Note: the PDK is modified. The flow below ran on ASAP7 with modified .lib files, in which the cells' delays, pin capacitances and power were randomly rescaled. The results are therefore not those of the original ASAP7. The other PDK files (.lef, .gds, wire RC) are unchanged.

--- config.mk ---
export PLATFORM = asap7
export DESIGN_NAME = audio_block_packer
export DESIGN_NICKNAME = d
export VERILOG_FILES = /design/src/rtl/aes_pkg.sv /design/src/rtl/block_pad_gen.sv /design/src/rtl/audio_block_packer.sv
export SDC_FILE = /design/constraint.sdc
export NUM_CORES = 1
export LEC_CHECK = 0
export BC_NLDM_LIB_FILES = /design/modified/asap7sc7p5t_AO_RVT_FF_nldm_211120.lib /design/modified/asap7sc7p5t_INVBUF_RVT_FF_nldm_220122.lib /design/modified/asap7sc7p5t_OA_RVT_FF_nldm_211120.lib /design/modified/asap7sc7p5t_SIMPLE_RVT_FF_nldm_211120.lib /design/modified/asap7sc7p5t_SEQ_RVT_FF_nldm_220123.lib
export BUFFER_PORTS_ARGS = -buffer_cell BUFx2_ASAP7_75t_R
export CAP_MARGIN = 20
export CORE_MARGIN = 3
export CORE_UTILIZATION = 58
export CORNER = BC
export DETAILED_ROUTE_END_ITERATION = 6
export HOLD_SLACK_MARGIN = 2.0
export PLACE_DENSITY = 0.86
export SYNTH_ARGS = -nofsm -noshare
export SYNTH_HDL_FRONTEND = slang
export SYNTH_SLANG_ARGS = --single-unit
--- constraint.sdc ---
# times in ps, capacitances in fF
create_clock -name clk -period 230 [get_ports clk]
set_input_delay 46 -clock clk [delete_from_list [all_inputs] [get_ports clk]]
set_output_delay 46 -clock clk [all_outputs]
set_load 1 [all_outputs]
--- src/rtl/aes_pkg.sv ---
`default_nettype none
// ============================================================================
// Module      : aes_pkg
// Description : Shared widths, block type and packer state encoding for the
//               audio-to-AES plaintext path.
// Revision    : 1.0 - initial release
// ============================================================================
package aes_pkg;

  localparam int BLOCK_W         = 128;
  localparam int BYTE_W          = 8;
  localparam int BYTES_PER_BLOCK = 16;

  // Byte counter must reach 16 (a full block pending), hence 5 bits.
  localparam int CNT_W = 5;

  typedef logic [BLOCK_W-1:0] block_t;

  typedef enum logic [0:0] {
    FILL  = 1'b0,
    FLUSH = 1'b1
  } packer_state_e;

endpackage : aes_pkg
`default_nettype wire

--- src/rtl/block_pad_gen.sv ---
`default_nettype none
// ============================================================================
// Module      : block_pad_gen
// Description : Combinational padding of a partially filled block. Bytes at
//               index < cnt pass through; the rest become pad bytes.
//               PACKER_PKCS7_PAD_EN selects PKCS#7 padding (value 16-cnt);
//               otherwise pad bytes are 0x00.
// Revision    : 1.0 - initial release
// ============================================================================
module block_pad_gen
  import aes_pkg::*;
(
  input  block_t           fill_i,
  input  logic [CNT_W-1:0] cnt_i,
  output block_t           block_o
);

  logic [BYTE_W-1:0] pad_byte;

`ifdef PACKER_PKCS7_PAD_EN
  // With cnt=0 this yields 0x10, giving the full pad block.
  assign pad_byte = 8'(BYTES_PER_BLOCK) - {3'b000, cnt_i};
`else
  assign pad_byte = '0;
`endif

  // Byte 0 sits in the top byte lane, so lane i covers [127-8i -: 8].
  for (genvar i = 0; i < BYTES_PER_BLOCK; i++) begin : g_byte
    assign block_o[BLOCK_W-1-BYTE_W*i -: BYTE_W] =
      (cnt_i > CNT_W'(i)) ? fill_i[BLOCK_W-1-BYTE_W*i -: BYTE_W] : pad_byte;
  end

endmodule : block_pad_gen
`default_nettype wire

--- src/rtl/audio_block_packer.sv ---
`default_nettype none
// ============================================================================
// Module      : audio_block_packer
// Description : Packs a byte valid/ready stream into 128-bit blocks for the
//               AES core. A single output slot holds block/valid/last; a
//               flush pulse pads and emits the final partial block.
//               Build option PACKER_PKCS7_PAD_EN: PKCS#7 padding (always
//               ends the stream with a padded block); default is zero padding.
// Revision    : 1.0 - initial release
// ============================================================================
module audio_block_packer
  import aes_pkg::*;
(
  input  logic                clk,
  input  logic                rst,
  input  logic [BYTE_W-1:0]   byte_in,
  input  logic                byte_valid,
  output logic                byte_ready,
  input  logic                flush,
  output logic [BLOCK_W-1:0]  block_out,
  output logic                block_valid,
  input  logic                block_ready,
  output logic                block_last,
  output logic [15:0]         block_count
);

`ifdef PACKER_PKCS7_PAD_EN
  localparam bit PAD_PKCS7 = 1'b1;
`else
  localparam bit PAD_PKCS7 = 1'b0;
`endif

  packer_state_e    state_q;
  logic [CNT_W-1:0] cnt_q;
  block_t           fill_q;
  block_t           block_q;
  logic             valid_q;
  logic             last_q;
  logic [15:0]      count_q;

  logic             accept;
  logic             drain;
  logic             slot_free;
  logic             full_d;
  block_t           fill_d;
  logic [CNT_W-1:0] cnt_d;
  block_t           pad_blk;

  // A pending full block (cnt=16) or an active flush stalls the byte input.
  assign byte_ready = !rst && (state_q == FILL) && (cnt_q < CNT_W'(BYTES_PER_BLOCK));
  assign accept     = byte_valid && byte_ready;
  assign drain      = valid_q && block_ready;
  assign slot_free  = !valid_q || block_ready;
  assign full_d     = (cnt_d == CNT_W'(BYTES_PER_BLOCK));

  // Fill register and count as they stand once this cycle's byte is included.
  always_comb begin
    fill_d = fill_q;
    cnt_d  = cnt_q;
    if (accept) begin
      fill_d[BYTE_W*(BYTES_PER_BLOCK-1-int'(cnt_q[3:0])) +: BYTE_W] = byte_in;
      cnt_d = cnt_q + CNT_W'(1);
    end
  end

  // With cnt=16 the padder passes the data through untouched.
  block_pad_gen u_pad (
    .fill_i  (fill_d),
    .cnt_i   (cnt_d),
    .block_o (pad_blk)
  );

  // Packer FSM, output slot and transfer counter.
  always_ff @(posedge clk) begin
    if (rst) begin
      state_q <= FILL;
      cnt_q   <= '0;
      fill_q  <= '0;
      block_q <= '0;
      valid_q <= 1'b0;
      last_q  <= 1'b0;
      count_q <= '0;
    end else begin
      // Drain first; a load below overrides valid in the same cycle.
      if (drain) begin
        count_q <= count_q + 16'd1;
        valid_q <= 1'b0;
        last_q  <= 1'b0;
      end
      fill_q <= fill_d;
      cnt_q  <= cnt_d;

      if ((state_q == FLUSH) || flush) begin
        if (!PAD_PKCS7 && (cnt_d == '0)) begin
          // Zero padding has nothing to emit for an empty stream tail.
          state_q <= FILL;
        end else if (slot_free) begin
          block_q <= pad_blk;
          valid_q <= 1'b1;
          cnt_q   <= '0;
          if (PAD_PKCS7 && full_d) begin
            // Data block goes out first; cnt=0 then yields the pad block.
            last_q  <= 1'b0;
            state_q <= FLUSH;
          end else begin
            last_q  <= 1'b1;
            state_q <= FILL;
          end
        end else begin
          state_q <= FLUSH;
        end
      end else if (full_d && slot_free) begin
        block_q <= fill_d;
        valid_q <= 1'b1;
        last_q  <= 1'b0;
        cnt_q   <= '0;
      end
    end
  end

  assign block_out   = block_q;
  assign block_valid = valid_q;
  assign block_last  = last_q;
  assign block_count = count_q;

endmodule : audio_block_packer
`default_nettype wire

--- asap7_excerpts/config.mk ---
# Excerpt of asap7/config.mk
# The design's config.mk overrides what is set with ?=.
export DONT_USE_CELLS          = *x1p*_ASAP7* *xp*_ASAP7*
export DONT_USE_CELLS          += SDF* ICG*
export IO_PLACER_H             ?= M4
export IO_PLACER_V             ?= M5
export PLACE_DENSITY ?= 0.60
export MIN_ROUTING_LAYER       ?= M2
export MIN_CLK_ROUTING_LAYER   ?= M4
export MAX_ROUTING_LAYER       ?= M7
--- asap7_excerpts/tech.lef ---
# Excerpt of asap7/lef/asap7_tech_1x_201209.lef
LAYER M2
  TYPE ROUTING ;
  DIRECTION HORIZONTAL ;
  WIDTH 0.018 ;
  PITCH 0.045 0.036 ;
END M2
LAYER M3
  TYPE ROUTING ;
  DIRECTION VERTICAL ;
  PITCH 0.036 ;
  WIDTH 0.018 ;
END M3
LAYER M4
  TYPE ROUTING ;
  DIRECTION HORIZONTAL ;
  PITCH 0.048 ;
  WIDTH 0.024 ;
END M4
LAYER M5
  TYPE ROUTING ;
  DIRECTION VERTICAL ;
  PITCH 0.048 ;
  WIDTH 0.024 ;
END M5
LAYER M6
  TYPE ROUTING ;
  DIRECTION HORIZONTAL ;
  PITCH 0.064 ;
  WIDTH 0.032 ;
END M6
LAYER M7
  TYPE ROUTING ;
  DIRECTION VERTICAL ;
  PITCH 0.064 ;
  WIDTH 0.032 ;
  TYPE ROUTING ;
  DIRECTION VERTICAL ;
END M7
# Excerpt of asap7/lef/asap7sc7p5t_28_R_1x_220121a.lef
SITE asap7sc7p5t
  CLASS CORE ;
  SIZE 0.054 BY 0.270 ;
END asap7sc7p5t
--- asap7_excerpts/setRC.tcl ---
# Excerpt of asap7/setRC.tcl
# Resistance in kohm and capacitance in fF, per um of wire. Final timing uses extracted values instead.
set_layer_rc -layer M2 -resistance 4.62311E-02 -capacitance 1.84542E-01
set_layer_rc -layer M3 -resistance 3.63251E-02 -capacitance 1.53955E-01
set_layer_rc -layer M4 -resistance 2.03083E-02 -capacitance 1.89434E-01
set_layer_rc -layer M5 -resistance 1.93005E-02 -capacitance 1.71593E-01
set_layer_rc -layer M6 -resistance 1.18619E-02 -capacitance 1.76146E-01
set_layer_rc -layer M7 -resistance 1.25311E-02 -capacitance 1.47030E-01
set_wire_rc -signal -resistance 3.23151E-02 -capacitance 1.73323E-01
set_wire_rc -clock -resistance 5.13971E-02 -capacitance 1.44549E-01
--- asap7_excerpts/modified/cells.lib ---
/* Modified .lib (not the original ASAP7 values) */
/* An excerpt, not the whole library; the values are the modified ones that the flow read. It holds,
   for a selection of cell families, the type with the most total area after synthesis (run 1). Some
   cells of the worst setup path after layout (run 1) are included. Delay tables are given for some
   arcs of that path, cut to the rows and columns near its slews and loads. The other tables are
   samples, cut to their first index points. Units and nominal conditions, the same in each file,
   are given once. Everything else is left out. */
/* /design/modified/asap7sc7p5t_AO_RVT_FF_nldm_211120.lib (modified) */
library (asap7sc7p5t_AO_RVT_FF_nldm_211120) {
  delay_model : table_lookup;
  capacitive_load_unit (1,ff);
  leakage_power_unit : "1pW";
  time_unit : "1ps";
  voltage_unit : "1V";
  input_threshold_pct_fall : 50;
  input_threshold_pct_rise : 50;
  nom_voltage : 0.77;
  output_threshold_pct_fall : 50;
  output_threshold_pct_rise : 50;
  slew_lower_threshold_pct_fall : 10;
  slew_lower_threshold_pct_rise : 10;
  slew_upper_threshold_pct_fall : 90;
  slew_upper_threshold_pct_rise : 90;
  lu_table_template (delay_template_7x7_x1) {
    variable_1 : input_net_transition;
    variable_2 : total_output_net_capacitance;
  }
  cell (AO32x1_ASAP7_75t_R) {
    area : 0.11664;
    leakage_power () {
      value : 41.3351;
    }
    pin (Y) {
      direction : output;
      function : "(A1 * A2 * A3) + (B1 * B2)";
      timing () {
        related_pin : "A1";
        timing_sense : positive_unate;
        timing_type : combinational;
        cell_rise (delay_template_7x7_x1) {
          index_1 ("5, 10, 20");
          index_2 ("0.72, 1.44");
          values ( \
            "9.21564, 10.6864", \
            "9.95977, 11.4272", \
            "11.4558, 12.9208" \
          );
        }
      }
    }
    pin (A1) {
      direction : input;
      capacitance : 0.600408;
      rise_capacitance : 0.595116;
      fall_capacitance : 0.600408;
    }
    pin (A2) {
      direction : input;
      capacitance : 0.507316;
      rise_capacitance : 0.507316;
      fall_capacitance : 0.503699;
    }
    pin (A3) {
      direction : input;
      capacitance : 0.558844;
      rise_capacitance : 0.558844;
      fall_capacitance : 0.554939;
    }
    pin (B1) {
      direction : input;
      capacitance : 0.524782;
      rise_capacitance : 0.523972;
      fall_capacitance : 0.524782;
    }
    pin (B2) {
      direction : input;
      capacitance : 0.478536;
      rise_capacitance : 0.478536;
      fall_capacitance : 0.472991;
    }
  }
}
/* /design/modified/asap7sc7p5t_INVBUF_RVT_FF_nldm_220122.lib (modified) */
library (asap7sc7p5t_INVBUF_RVT_FF_nldm_211120) {
  lu_table_template (delay_template_7x7_x1) {
    variable_1 : input_net_transition;
    variable_2 : total_output_net_capacitance;
  }
  cell (BUFx2_ASAP7_75t_R) {
    area : 0.0729;
    leakage_power () {
      value : 50.4476;
    }
    pin (Y) {
      direction : output;
      function : "A";
      timing () {
        related_pin : "A";
        timing_sense : positive_unate;
        timing_type : combinational;
        cell_fall (delay_template_7x7_x1) {
          index_1 ("5, 10");
          index_2 ("1.44, 2.88");
          values ( \
            "10.7161, 12.4844", \
            "12.0264, 13.7961" \
          );
        }
      }
    }
    pin (A) {
      direction : input;
      capacitance : 0.594353;
      rise_capacitance : 0.594353;
      fall_capacitance : 0.594007;
    }
  }
  cell (BUFx4_ASAP7_75t_R) {
    area : 0.10206;
    pin (Y) {
      direction : output;
      function : "A";
      timing () {
        related_pin : "A";
        timing_sense : positive_unate;
        timing_type : combinational;
        cell_fall (delay_template_7x7_x1) {
          index_1 ("5, 10, 20");
          index_2 ("46.08, 92.16");
          values ( \
            "37.5627, 59.1628", \
            "38.8262, 60.4212", \
            "41.5594, 63.1605" \
          );
        }
      }
    }
    pin (A) {
      direction : input;
      capacitance : 0.599425;
      rise_capacitance : 0.599425;
      fall_capacitance : 0.598934;
    }
  }
  cell (INVx1_ASAP7_75t_R) {
    area : 0.04374;
    leakage_power () {
      value : 25.7668;
    }
    pin (Y) {
      direction : output;
      function : "!A";
    }
    pin (A) {
      direction : input;
      capacitance : 0.765762;
      rise_capacitance : 0.765719;
      fall_capacitance : 0.765762;
    }
  }
  cell (INVx2_ASAP7_75t_R) {
    area : 0.05832;
    pin (Y) {
      direction : output;
      function : "!A";
      timing () {
        related_pin : "A";
        timing_sense : negative_unate;
        timing_type : combinational;
        cell_fall (delay_template_7x7_x1) {
          index_1 ("20, 40");
          index_2 ("2.88, 5.76");
          values ( \
            "9.55028, 13.7265", \
            "12.249, 17.8251" \
          );
        }
      }
    }
    pin (A) {
      direction : input;
      capacitance : 1.4789;
      rise_capacitance : 1.47783;
      fall_capacitance : 1.4789;
    }
  }
}
/* /design/modified/asap7sc7p5t_OA_RVT_FF_nldm_211120.lib (modified) */
library (asap7sc7p5t_OA_RVT_FF_nldm_211120) {
  lu_table_template (delay_template_7x7_x1) {
    variable_1 : input_net_transition;
    variable_2 : total_output_net_capacitance;
  }
  power_lut_template (power_template_7x7_x1) {
    variable_1 : input_transition_time;
    variable_2 : total_output_net_capacitance;
  }
  cell (OA211x2_ASAP7_75t_R) {
    area : 0.11664;
    leakage_power () {
      value : 110.969;
    }
    pin (Y) {
      direction : output;
      function : "(A1 * B * C) + (A2 * B * C)";
      timing () {
        related_pin : "A1";
        timing_sense : positive_unate;
        timing_type : combinational;
        cell_rise (delay_template_7x7_x1) {
          index_1 ("5, 10");
          index_2 ("1.44, 2.88");
          values ( \
            "15.8744, 18.2397", \
            "17.0385, 19.3253" \
          );
        }
      }
      internal_power () {
        related_pin : "C";
        when : "(!A1 * A2 * B)";
        rise_power (power_template_7x7_x1) {
          index_1 ("5, 10");
          index_2 ("1.44, 2.88");
          values ( \
            "0.326526, 0.335062", \
            "0.323498, 0.331745" \
          );
        }
      }
    }
    pin (A1) {
      direction : input;
      capacitance : 0.546578;
      rise_capacitance : 0.542005;
      fall_capacitance : 0.546578;
    }
    pin (A2) {
      direction : input;
      capacitance : 0.576123;
      rise_capacitance : 0.575768;
      fall_capacitance : 0.576123;
    }
    pin (B) {
      direction : input;
      capacitance : 0.441387;
      rise_capacitance : 0.441387;
      fall_capacitance : 0.434594;
    }
    pin (C) {
      direction : input;
      capacitance : 0.451734;
      rise_capacitance : 0.451734;
      fall_capacitance : 0.443533;
    }
  }
}
/* /design/modified/asap7sc7p5t_SIMPLE_RVT_FF_nldm_211120.lib (modified) */
library (asap7sc7p5t_SIMPLE_RVT_FF_nldm_250407) {
  lu_table_template (delay_template_7x7) {
    variable_1 : input_net_transition;
    variable_2 : total_output_net_capacitance;
  }
  power_lut_template (power_template_7x7) {
    variable_1 : input_transition_time;
    variable_2 : total_output_net_capacitance;
  }
  cell (AND2x2_ASAP7_75t_R) {
    area : 0.08748;
    cell_leakage_power : 66.7143;
    leakage_power () {
      value : 66.7143;
    }
    pin (Y) {
      direction : output;
      function : "(A * B)";
      timing () {
        related_pin : "A";
        timing_sense : positive_unate;
        timing_type : combinational;
        cell_fall (delay_template_7x7) {
          index_1 ("40, 80, 160, 320");
          index_2 ("1.44, 2.88, 5.76");
          values ( \
            "24.58, 26.8898, 30.7389", \
            "31.8892, 34.3918, 38.3911", \
            "42.437, 45.2219, 49.533", \
            "58.2234, 61.3884, 66.1569" \
          );
        }
      }
    }
    pin (A) {
      direction : input;
      capacitance : 0.486353;
      rise_capacitance : 0.486353;
      fall_capacitance : 0.476643;
    }
    pin (B) {
      direction : input;
      capacitance : 0.496229;
      rise_capacitance : 0.49548;
      fall_capacitance : 0.496229;
    }
  }
  cell (NAND2x1_ASAP7_75t_R) {
    area : 0.08748;
    cell_leakage_power : 35.0509;
    leakage_power () {
      value : 35.0509;
    }
    pin (Y) {
      direction : output;
      function : "(!A) + (!B)";
      timing () {
        related_pin : "A";
        timing_sense : negative_unate;
        timing_type : combinational;
        cell_rise (delay_template_7x7) {
          index_1 ("5, 10");
          index_2 ("0.72, 1.44, 2.88");
          values ( \
            "5.42846, 6.83004, 9.55451", \
            "6.57579, 7.98574, 10.7288" \
          );
        }
      }
      internal_power () {
        related_pin : "B";
        rise_power (power_template_7x7) {
          index_1 ("5, 10");
          index_2 ("0.72, 1.44");
          values ( \
            "0.258992, 0.283162", \
            "0.236216, 0.257186" \
          );
        }
      }
    }
    pin (A) {
      direction : input;
      capacitance : 1.07898;
      rise_capacitance : 1.07898;
      fall_capacitance : 1.04531;
    }
    pin (B) {
      direction : input;
      capacitance : 1.08055;
      rise_capacitance : 1.07894;
      fall_capacitance : 1.08055;
    }
  }
  cell (NOR2x1_ASAP7_75t_R) {
    area : 0.08748;
    cell_leakage_power : 30.7348;
    leakage_power () {
      value : 30.7348;
    }
    pin (Y) {
      direction : output;
      function : "(!A * !B)";
      timing () {
        related_pin : "A";
        timing_sense : negative_unate;
        timing_type : combinational;
        cell_rise (delay_template_7x7) {
          index_1 ("5, 10");
          index_2 ("0.72, 1.44, 2.88");
          values ( \
            "6.6585, 8.51233, 12.1382", \
            "7.85451, 9.76751, 13.4115" \
          );
        }
      }
    }
    pin (A) {
      direction : input;
      capacitance : 0.91513;
      rise_capacitance : 0.88431;
      fall_capacitance : 0.91513;
    }
    pin (B) {
      direction : input;
      capacitance : 0.92752;
      rise_capacitance : 0.92752;
      fall_capacitance : 0.925873;
    }
  }
  cell (OR3x1_ASAP7_75t_R) {
    area : 0.08748;
    cell_leakage_power : 40.7718;
    leakage_power () {
      value : 40.7718;
    }
    pin (Y) {
      direction : output;
      function : "(A) + (B) + (C)";
      timing () {
        related_pin : "A";
        timing_sense : positive_unate;
        timing_type : combinational;
        cell_rise (delay_template_7x7) {
          index_1 ("5, 10");
          index_2 ("0.72, 1.44");
          values ( \
            "9.3864, 11.3421", \
            "10.7087, 12.6669" \
          );
        }
      }
    }
    pin (A) {
      direction : input;
      capacitance : 0.660232;
      rise_capacitance : 0.660232;
      fall_capacitance : 0.658992;
    }
    pin (B) {
      direction : input;
      capacitance : 0.619319;
      rise_capacitance : 0.607475;
      fall_capacitance : 0.619319;
    }
    pin (C) {
      direction : input;
      capacitance : 0.652731;
      rise_capacitance : 0.639495;
      fall_capacitance : 0.652731;
    }
  }
  cell (XNOR2x2_ASAP7_75t_R) {
    area : 0.16038;
    cell_leakage_power : 86.4444;
    leakage_power () {
      value : 86.4444;
    }
    pin (Y) {
      direction : output;
      function : "(A * B) + (!A * !B)";
      timing () {
        related_pin : "A";
        timing_sense : non_unate;
        timing_type : combinational;
        cell_rise (delay_template_7x7) {
          index_1 ("5, 10");
          index_2 ("1.44, 2.88, 5.76");
          values ( \
            "16.7956, 18.6322, 21.9295", \
            "17.7315, 19.5724, 22.8665" \
          );
        }
      }
    }
    pin (A) {
      direction : input;
      capacitance : 0.876614;
      rise_capacitance : 0.871422;
      fall_capacitance : 0.876614;
    }
    pin (B) {
      direction : input;
      capacitance : 0.821615;
      rise_capacitance : 0.821615;
      fall_capacitance : 0.743756;
    }
  }
}
/* /design/modified/asap7sc7p5t_SEQ_RVT_FF_nldm_220123.lib (modified) */
library (asap7sc7p5t_SEQ_RVT_FF_nldm_220123) {
  lu_table_template (delay_template_7x7) {
    variable_1 : input_net_transition;
    variable_2 : total_output_net_capacitance;
  }
  power_lut_template (passive_power_template_7x1) {
    variable_1 : input_transition_time;
  }
  cell (DFFHQNx1_ASAP7_75t_R) {
    area : 0.2916;
    leakage_power () {
      value : 110.01;
    }
    pin (QN) {
      direction : output;
      function : "IQN";
      timing () {
        related_pin : "CLK";
        timing_sense : non_unate;
        timing_type : rising_edge;
        cell_rise (delay_template_7x7) {
          index_1 ("5, 10, 20");
          index_2 ("0.72, 1.44, 2.88");
          values ( \
            "21.9407, 24.106, 27.6464", \
            "22.9631, 25.1025, 28.6469", \
            "24.6296, 26.7963, 30.336" \
          );
        }
      }
    }
    pin (CLK) {
      direction : input;
      capacitance : 0.50635;
      rise_capacitance : 0.501926;
      fall_capacitance : 0.50635;
      internal_power () {
        when : "(!D * !QN)";
        fall_power (passive_power_template_7x1) {
          index_1 ("5, 10");
          values ( \
            "0.890524, 0.883336" \
          );
        }
      }
    }
    pin (D) {
      direction : input;
      capacitance : 0.602709;
      rise_capacitance : 0.602709;
      fall_capacitance : 0.600678;
    }
    ff (IQN,IQNN) {
      clocked_on : "CLK";
      next_state : "!D";
    }
  }
}
The following results are with the modified .lib, not the original.
---- The excerpt's cells in the synthesized netlist (run 1) ----
cells by type
  cell type         number  total area (µm²)
  DFFHQNx1          280     81.648
  OA211x2           89      10.381
  NAND2x1           113     9.885
  AO32x1            77      8.981
  INVx1             203     8.879
  BUFx2             94      6.853
  AND2x2            65      5.686
  NOR2x1            38      3.324
  OR3x1             23      2.012
  XNOR2x2           10      1.604
  other types (24)  207     23.561
  total             1199    162.815

---- Slew, load and delay along the final worst setup path (run 1) ----
Extracted parasitics: loads include the wires, and delays are computed at the effective capacitance, not at the whole load.
launch
  path type ............................... input port to output port
  arrival at the input port ............... 46.0 ps
arcs
  cell type  pins    edge in and out  input wire delay (ps)  input transition (ps)  load capacitance (fF)  arc delay (ps)
  BUFx2      A -> Y  rise -> rise     0.2                    0.5                    9.78                   17.2
  INVx2      A -> Y  rise -> fall     2.5                    28.6                   3.38                   11.4
  BUFx4      A -> Y  fall -> fall     0.2                    14.8                   59.91                  26.0
  AND2x2     A -> Y  fall -> fall     37.7                   129.6                  0.61                   36.9
  BUFx2      A -> Y  fall -> fall     0.0                    9.0                    1.66                   11.9
end of the path
  arrival time ............................ 190.5 ps
  data required time ...................... 184.0 ps
  setup slack ............................. -6.5 ps

The following results are with the modified .lib, not the original.
==> results of run 1 <==
==> layer usage <==
| layer | global-route usage | vias up |
|---|---|---|
| M7 | 0 | - |
| M6 | 0 | 0 |
| M3 | 0.164 | 732 |
| M5 | 0.0170 | 0 |
| M2 | 0.175 | 5889 |
| M1 | - | 4294 |
| M4 | 0.0393 | 144 |
==> final timing paths <==
| path | from | endpoint | slack, ps | depth (start not counted) |
|---|---|---|---|---|
| max | rst | byte_ready | -6 | 5 |
| min | rst | block_valid | 15 | 3 |
| max reg2reg | cnt_q[2] | block_out[30] | 6 | 6 |
| min reg2reg | block_out[8] | block_out[8] | 22 | 1 |
==> flip-flops by register name, indices dropped and copies added, names as in the netlist <==
register,cells
block_out,128
fill_q,128
block_count,16
cnt_q,5
block_last,1
block_valid,1
state_q,1
==> kinds of logic after synthesis <==
group,Yosys count,share of synthesized area
AOI/OAI and AO/OA,295,0.213
xor gates and xnor gates,10,0.00985
buffers and inverters,301,0.0988
DFF,280,0.501
and+or+nand+nor,313,0.177
==> critical path, delay by kind of cell <==
family                 cells  cell delay (ps)
buffers and inverters      4               67
AND/OR/NAND/NOR            1               37
==> layout by cell type (no fill, tap or decap) <==
cell type,instances
OR2x2,11
BUFx8,35
INVx3,3
OR4x1,17
DFFHQNx1,280
BUFx2,164
AND2x4,1
INVx1,202
OR3x4,2
BUFx4,4
AOI21x1,4
OA22x2,8
NAND3x1,1
OR3x1,23
OA211x2,89
AO32x1,77
AO21x1,43
AND2x2,65
NOR3x1,7
OR5x1,5
AND4x1,3
AND3x2,1
NOR2x1,38
INVx2,6
OR2x4,1
AOI211x1,1
NAND2x2,1
AND5x1,3
AOI22x1,5
AND3x1,18
BUFx6f,5
NAND2x1,113
OAI22x1,41
BUFx3,34
OAI21x1,9
OA21x2,17
OR4x2,3
AO31x2,1
XNOR2x2,10
==> report_power, final <==
part	switching (mW)	internal (mW)	leakage, nW
registers	0.00810	2.28	33.7
clock network	0.626	0.991	3.59
logic	0.143	0.0757	44.0
total	0.776	3.34	81.3
==> timing repair <==
item,in CTS,in global routing
gates resized for setup,0,1
setup endpoints to repair,0,1
setup buffers,0,0
hold endpoints to repair,0,0
==> layout make-up <==
class,instances,area (µm²),share of cell area
clock inverter,8,0.510,0.00281
sequential,280,81.6,0.449
timing repair buffer,199,15.4,0.0846
inverter,203,8.89,0.0489
clock buffer,43,6.79,0.0374
multi-input combinational,618,65.1,0.358
tap,122,3.56,0.0196
==> results.sh, run 1 <==
export IMPL_outcome="complete, but fails checks"
export IMPL_violations="negative setup slack"
export IMPL_wl_m4_um=524
export IMPL_top_layer="M5"
export IMPL_route_detailed_drc=0
export IMPL_hold_violations=0
export IMPL_gp_congestion=0.560
export IMPL_dieArea_um2=518
export IMPL_root_buffer="BUFx4"
export IMPL_vias=11100
export IMPL_post_route_period_util=1.03
export IMPL_cp_common_cell="BUFx2"
export IMPL_grt_remaining_overflow=0
export IMPL_die_h_um=22.8
export IMPL_final_cell_area_um2=182
export IMPL_grt_first_pass_wirelength_um=5440
export IMPL_port_buffers=159
export IMPL_final_util=0.662
export IMPL_fin_tns_setup_ps=-6.49
export IMPL_slowest_delay_ps=37
export IMPL_fin_crit_ps=236
export IMPL_cts_sinks=280
export IMPL_die_width_um=22.8
export IMPL_synth_seq_area_share=0.501
export IMPL_max_freq_ghz=4.23
export IMPL_hpwl_um=2600
export IMPL_setup_violations=1
export IMPL_synthArstFlopShare=0
export IMPL_routed_via_density=7.51
export IMPL_final_net_count=1344
export IMPL_cp_data_arrival_time_ps=190
export IMPL_drt_pass1_iter_count=4
export IMPL_antennaDiodeCount=0
export IMPL_whs_ps=15.0
export IMPL_worstSetupEndpointType="primary output"
export IMPL_area_delta_synth_final_pct=11.7
export IMPL_htreeDepth=1
export IMPL_place_ws_ps=-1.10
export IMPL_slew_violations=0
export IMPL_clk_latency_ps=59
export IMPL_yosysTopAreaCellShare=0.501
export IMPL_syn_area_um2=163
export IMPL_yosysTopAreaCell="DFFHQNx1"
export IMPL_core_area_um2=275
export IMPL_leakage_nw=81.3
export IMPL_initial_core_util=0.592
export IMPL_fillCellCount=1295
export IMPL_yosys_most_used_dff="DFFHQNx1"
export IMPL_clk_pin_slew_ps=10
export IMPL_synth_top_cells_by_count="280 x DFFHQNx1, 203 x INVx1, 113 x NAND2x1, 94 x BUFx2, 89 x OA211x2"
export IMPL_drtIter0Drc=425
export IMPL_clock_path_buffers=3
export IMPL_cap_violations=0
export IMPL_syn_inst=1199
export IMPL_cts_buffers=29
export IMPL_synth_area_leaders="DFFHQNx1 50%, OA211x2 6.4%, NAND2x1 6.1%, AO32x1 5.5%, INVx1 5.5%"
export IMPL_worst_ir_drop_vdd_mv=10.6
export IMPL_ant_nets=0
export IMPL_wl_um=3650
export IMPL_worst_slew_pin_slew_ps=139
export IMPL_synth_nets=1212
export IMPL_cts_tree="built"
export IMPL_crit_required_ps=184
export IMPL_relSlewSlack=0.567
export IMPL_ctsHoldBuffers=0
export IMPL_p_total_mw=4.12
export IMPL_wl_per_cell_um=2.48
export IMPL_hold_class="in -> reg"
export IMPL_post_synth_top_count_cell="DFFHQNx1"
export IMPL_dp_cells=1422
export IMPL_path_cells="BUFx2, INVx2, BUFx4, AND2x2, BUFx2"
export IMPL_fin_worst_skew_ps=4.39
export IMPL_grt_max_degree=95
export IMPL_grt_pass1_vias=10100
export IMPL_synth_seq_cells=280
export IMPL_p_per_area_mw_per_mm2=22600
export IMPL_placed_area_um2=175
export IMPL_rsz0062_at_grt="no"
export IMPL_wl_m3_um=1720
export IMPL_drt_m2_wl_um=1270
export IMPL_startpoint_type="input pin"
export IMPL_cp_max_fo=94
export IMPL_std_cell_rows=61
export IMPL_worst_slack_ps=-6.49
export IMPL_critPathSlowestCell="AND2x2"
export IMPL_track_usage=0.0814
export IMPL_stdcell_count=1473
export IMPL_yosysWarnings=1
export IMPL_avgSynthCellArea_um2=0.136
export IMPL_drive_gt1_frac=0.341
export IMPL_ios=160
export IMPL_ys_types=34
export IMPL_critPathKind="in -> out"
Power figures use the tool's default switching activity.
==> run 2: changes to the inputs <==
--- a/config.mk
+++ b/config.mk
@@ -11,9 +11,11 @@
 export CORE_MARGIN = 3
 export CORE_UTILIZATION = 58
 export CORNER = BC
+export CTS_CLUSTER_DIAMETER = 8
 export DETAILED_ROUTE_END_ITERATION = 6
 export HOLD_SLACK_MARGIN = 2.0
 export PLACE_DENSITY = 0.86
+export REMOVE_ABC_BUFFERS = 1
 export SYNTH_ARGS = -nofsm -noshare
 export SYNTH_HDL_FRONTEND = slang
 export SYNTH_SLANG_ARGS = --single-unit
The following results are with the modified .lib, not the original.
==> run 2 against run 1 <==
Clock power decreased by 3%. Worst setup slack got worse by 18 ps. Critical path type unchanged. Non-clock buffer count increased by 3. Sequential share of layout area about the same. Design area about the same. Via count increased by 0.30%. Count of clock-buffer cells in the layout increased by 1. Combinational power about the same. Global-route usage decreased by 0.14 points. Largest power group unchanged. Routed wire length decreased by 1.7%. The run still ends with negative setup slack unresolved. Register-to-register slack improved by 15 ps. Power decreased by 0.91%.
==> results.sh, run 2 (synthesized netlist as in run 1, its figures left out) <==
export IMPL_outcome="complete, but fails checks"
export IMPL_violations="negative setup slack"
export IMPL_grt_max_degree=139
export IMPL_slew_violations=0
export IMPL_cts_sinks=280
export IMPL_max_freq_ghz=3.94
export IMPL_final_net_count=1347
export IMPL_drive_gt1_frac=0.340
export IMPL_placed_area_um2=175
export IMPL_wl_m3_um=1670
export IMPL_wl_per_cell_um=2.44
export IMPL_drtIter0Drc=343
export IMPL_antennaDiodeCount=0
export IMPL_drt_pass1_iter_count=6
export IMPL_post_route_period_util=1.10
export IMPL_r2r_setup_slack_ps=21
export IMPL_gp_congestion=0.539
export IMPL_fin_crit_ps=254
export IMPL_worst_slew_pin_slew_ps=222
export IMPL_final_cell_area_um2=182
export IMPL_p_per_area_mw_per_mm2=22400
export IMPL_ctsHoldBuffers=0
export IMPL_clk_pin_slew_ps=10
export IMPL_initial_core_util=0.592
export IMPL_core_area_um2=275
export IMPL_critPathKind="in -> out"
export IMPL_wl_m4_um=554
export IMPL_cp_max_fo=138
export IMPL_pwr_share_seq=0.560
export IMPL_cp_data_arrival_time_ps=208
export IMPL_die_h_um=22.8
export IMPL_cts_resized_gates=0
export IMPL_track_usage=0.0801
export IMPL_fin_worst_skew_ps=4.12
export IMPL_ant_nets=0
export IMPL_ios=160
export IMPL_power_clock_fraction=0.386
export IMPL_area_delta_synth_final_pct=11.7
export IMPL_hpwl_um=2580
export IMPL_cts_buffers=29
export IMPL_cap_violations=0
export IMPL_cts_tree="built"
export IMPL_grt_pass1_vias=9845
export IMPL_worst_ir_drop_vdd_mv=12.1
export IMPL_grt_remaining_overflow=0
export IMPL_clk_latency_ps=58
export IMPL_power_frac_comb=0.054
export IMPL_crit_required_ps=184
export IMPL_place_ws_ps=4.16
export IMPL_die_width_um=22.8
export IMPL_p_int_mw=3.33
export IMPL_critPathSlowestCell="AND2x4"
export IMPL_cts_setup_buffers=0
export IMPL_worstSetupEndpointType="primary output"
export IMPL_slowest_delay_ps=41
export IMPL_final_common_cell="DFFHQNx1"
export IMPL_dieArea_um2=518
export IMPL_std_cell_rows=61
export IMPL_path_cells="BUFx3, INVx3, BUFx16f, AND2x4, BUFx2"
export IMPL_hold_class="in -> reg"
export IMPL_clock_path_buffers=3
export IMPL_fillCellCount=1348
export IMPL_p_sw_frac=0.184
export IMPL_hold_violations=0
export IMPL_wl_um=3590
export IMPL_p_switching_uw=752
export IMPL_port_buffers=159
export IMPL_rsz0062_at_grt="no"
export IMPL_route_detailed_drc=0
export IMPL_vias=11100
export IMPL_worst_slack_ps=-24.1
export IMPL_leakage_nw=81.3
export IMPL_startpoint_type="input pin"
export IMPL_setup_violations=1
export IMPL_htreeDepth=1
export IMPL_drt_m2_wl_um=1240
export IMPL_routed_via_density=7.54
export IMPL_grt_first_pass_wirelength_um=5380
export IMPL_relSlewSlack=0.307
export IMPL_final_cell_mix="280 x DFFHQNx1, 202 x INVx1, 165 x BUFx2, 113 x NAND2x1, 89 x OA211x2"
export IMPL_root_buffer="BUFx4"
-- run 2: final timing paths --
check,from,endpoint,cells past startpoint
worst min-delay path,block_ready,block_count[3],3
worst min register to register,block_out[8],block_out[8],1
worst max register to register,cnt_q[3],block_out[63],9
worst max-delay path,rst,byte_ready,5
-- run 2: worst max-delay path: cells and delay by family --
| kind | cells | cell delay, ps |
|---|---|---|
| buf+inv | 4 | 48 |
| simple gates | 1 | 41 |
-- run 2: routing by layer --
| layer | track usage | vias up | part of all wire |
|---|---|---|---|
| M7 | 0 | - | 0 |
| M6 | 0 | 0 | 0 |
| M5 | 0.0146 | 0 | 0.032 |
| M4 | 0.0365 | 124 | 0.15 |
| M3 | 0.160 | 785 | 0.47 |
| M2 | 0.178 | 5888 | 0.35 |
| M1 | - | 4295 | - |
-- run 2: power by group through the flow --
stage / Clock, mW / Combinational [mW] / Sequential [mW]
floorplan: 0 / 0.127 / 2.35
global placement: 0 / 0.218 / 2.35
global route: 1.64 / 0.231 / 2.28
finish: 1.57 / 0.222 / 2.28
CTS: 1.58 / 0.220 / 2.29
detailed placement: 0 / 0.219 / 2.35
-- run 2: per-stage QoR --
step	total power [mW]	hold WS, ps	utilization	setup TNS [ps]	cells
after floorplan	2.48	21.4	-	-57450	1101
after detailed placement	2.57	22.0	0.636	0	1425
final	4.08	17.5	0.662	-24.1	1471
after global routing	4.15	14.7	0.662	0	1471
after global placement	2.57	21.8	0.636	0	1425
after CTS	4.09	15.5	0.661	0	1471
-- run 2: final cells by class --
type                    instances  area [µm²]  share of cell area
well taps                     122        3.56              0.0196
repair buffers                202        15.8              0.0867
clock inverters                 2       0.146            0.000801
clock buffers                  44        6.77              0.0372
multi-input cells             618        65.1               0.358
inverters                     203        8.91              0.0490
flip-flops and latches        280        81.6               0.449
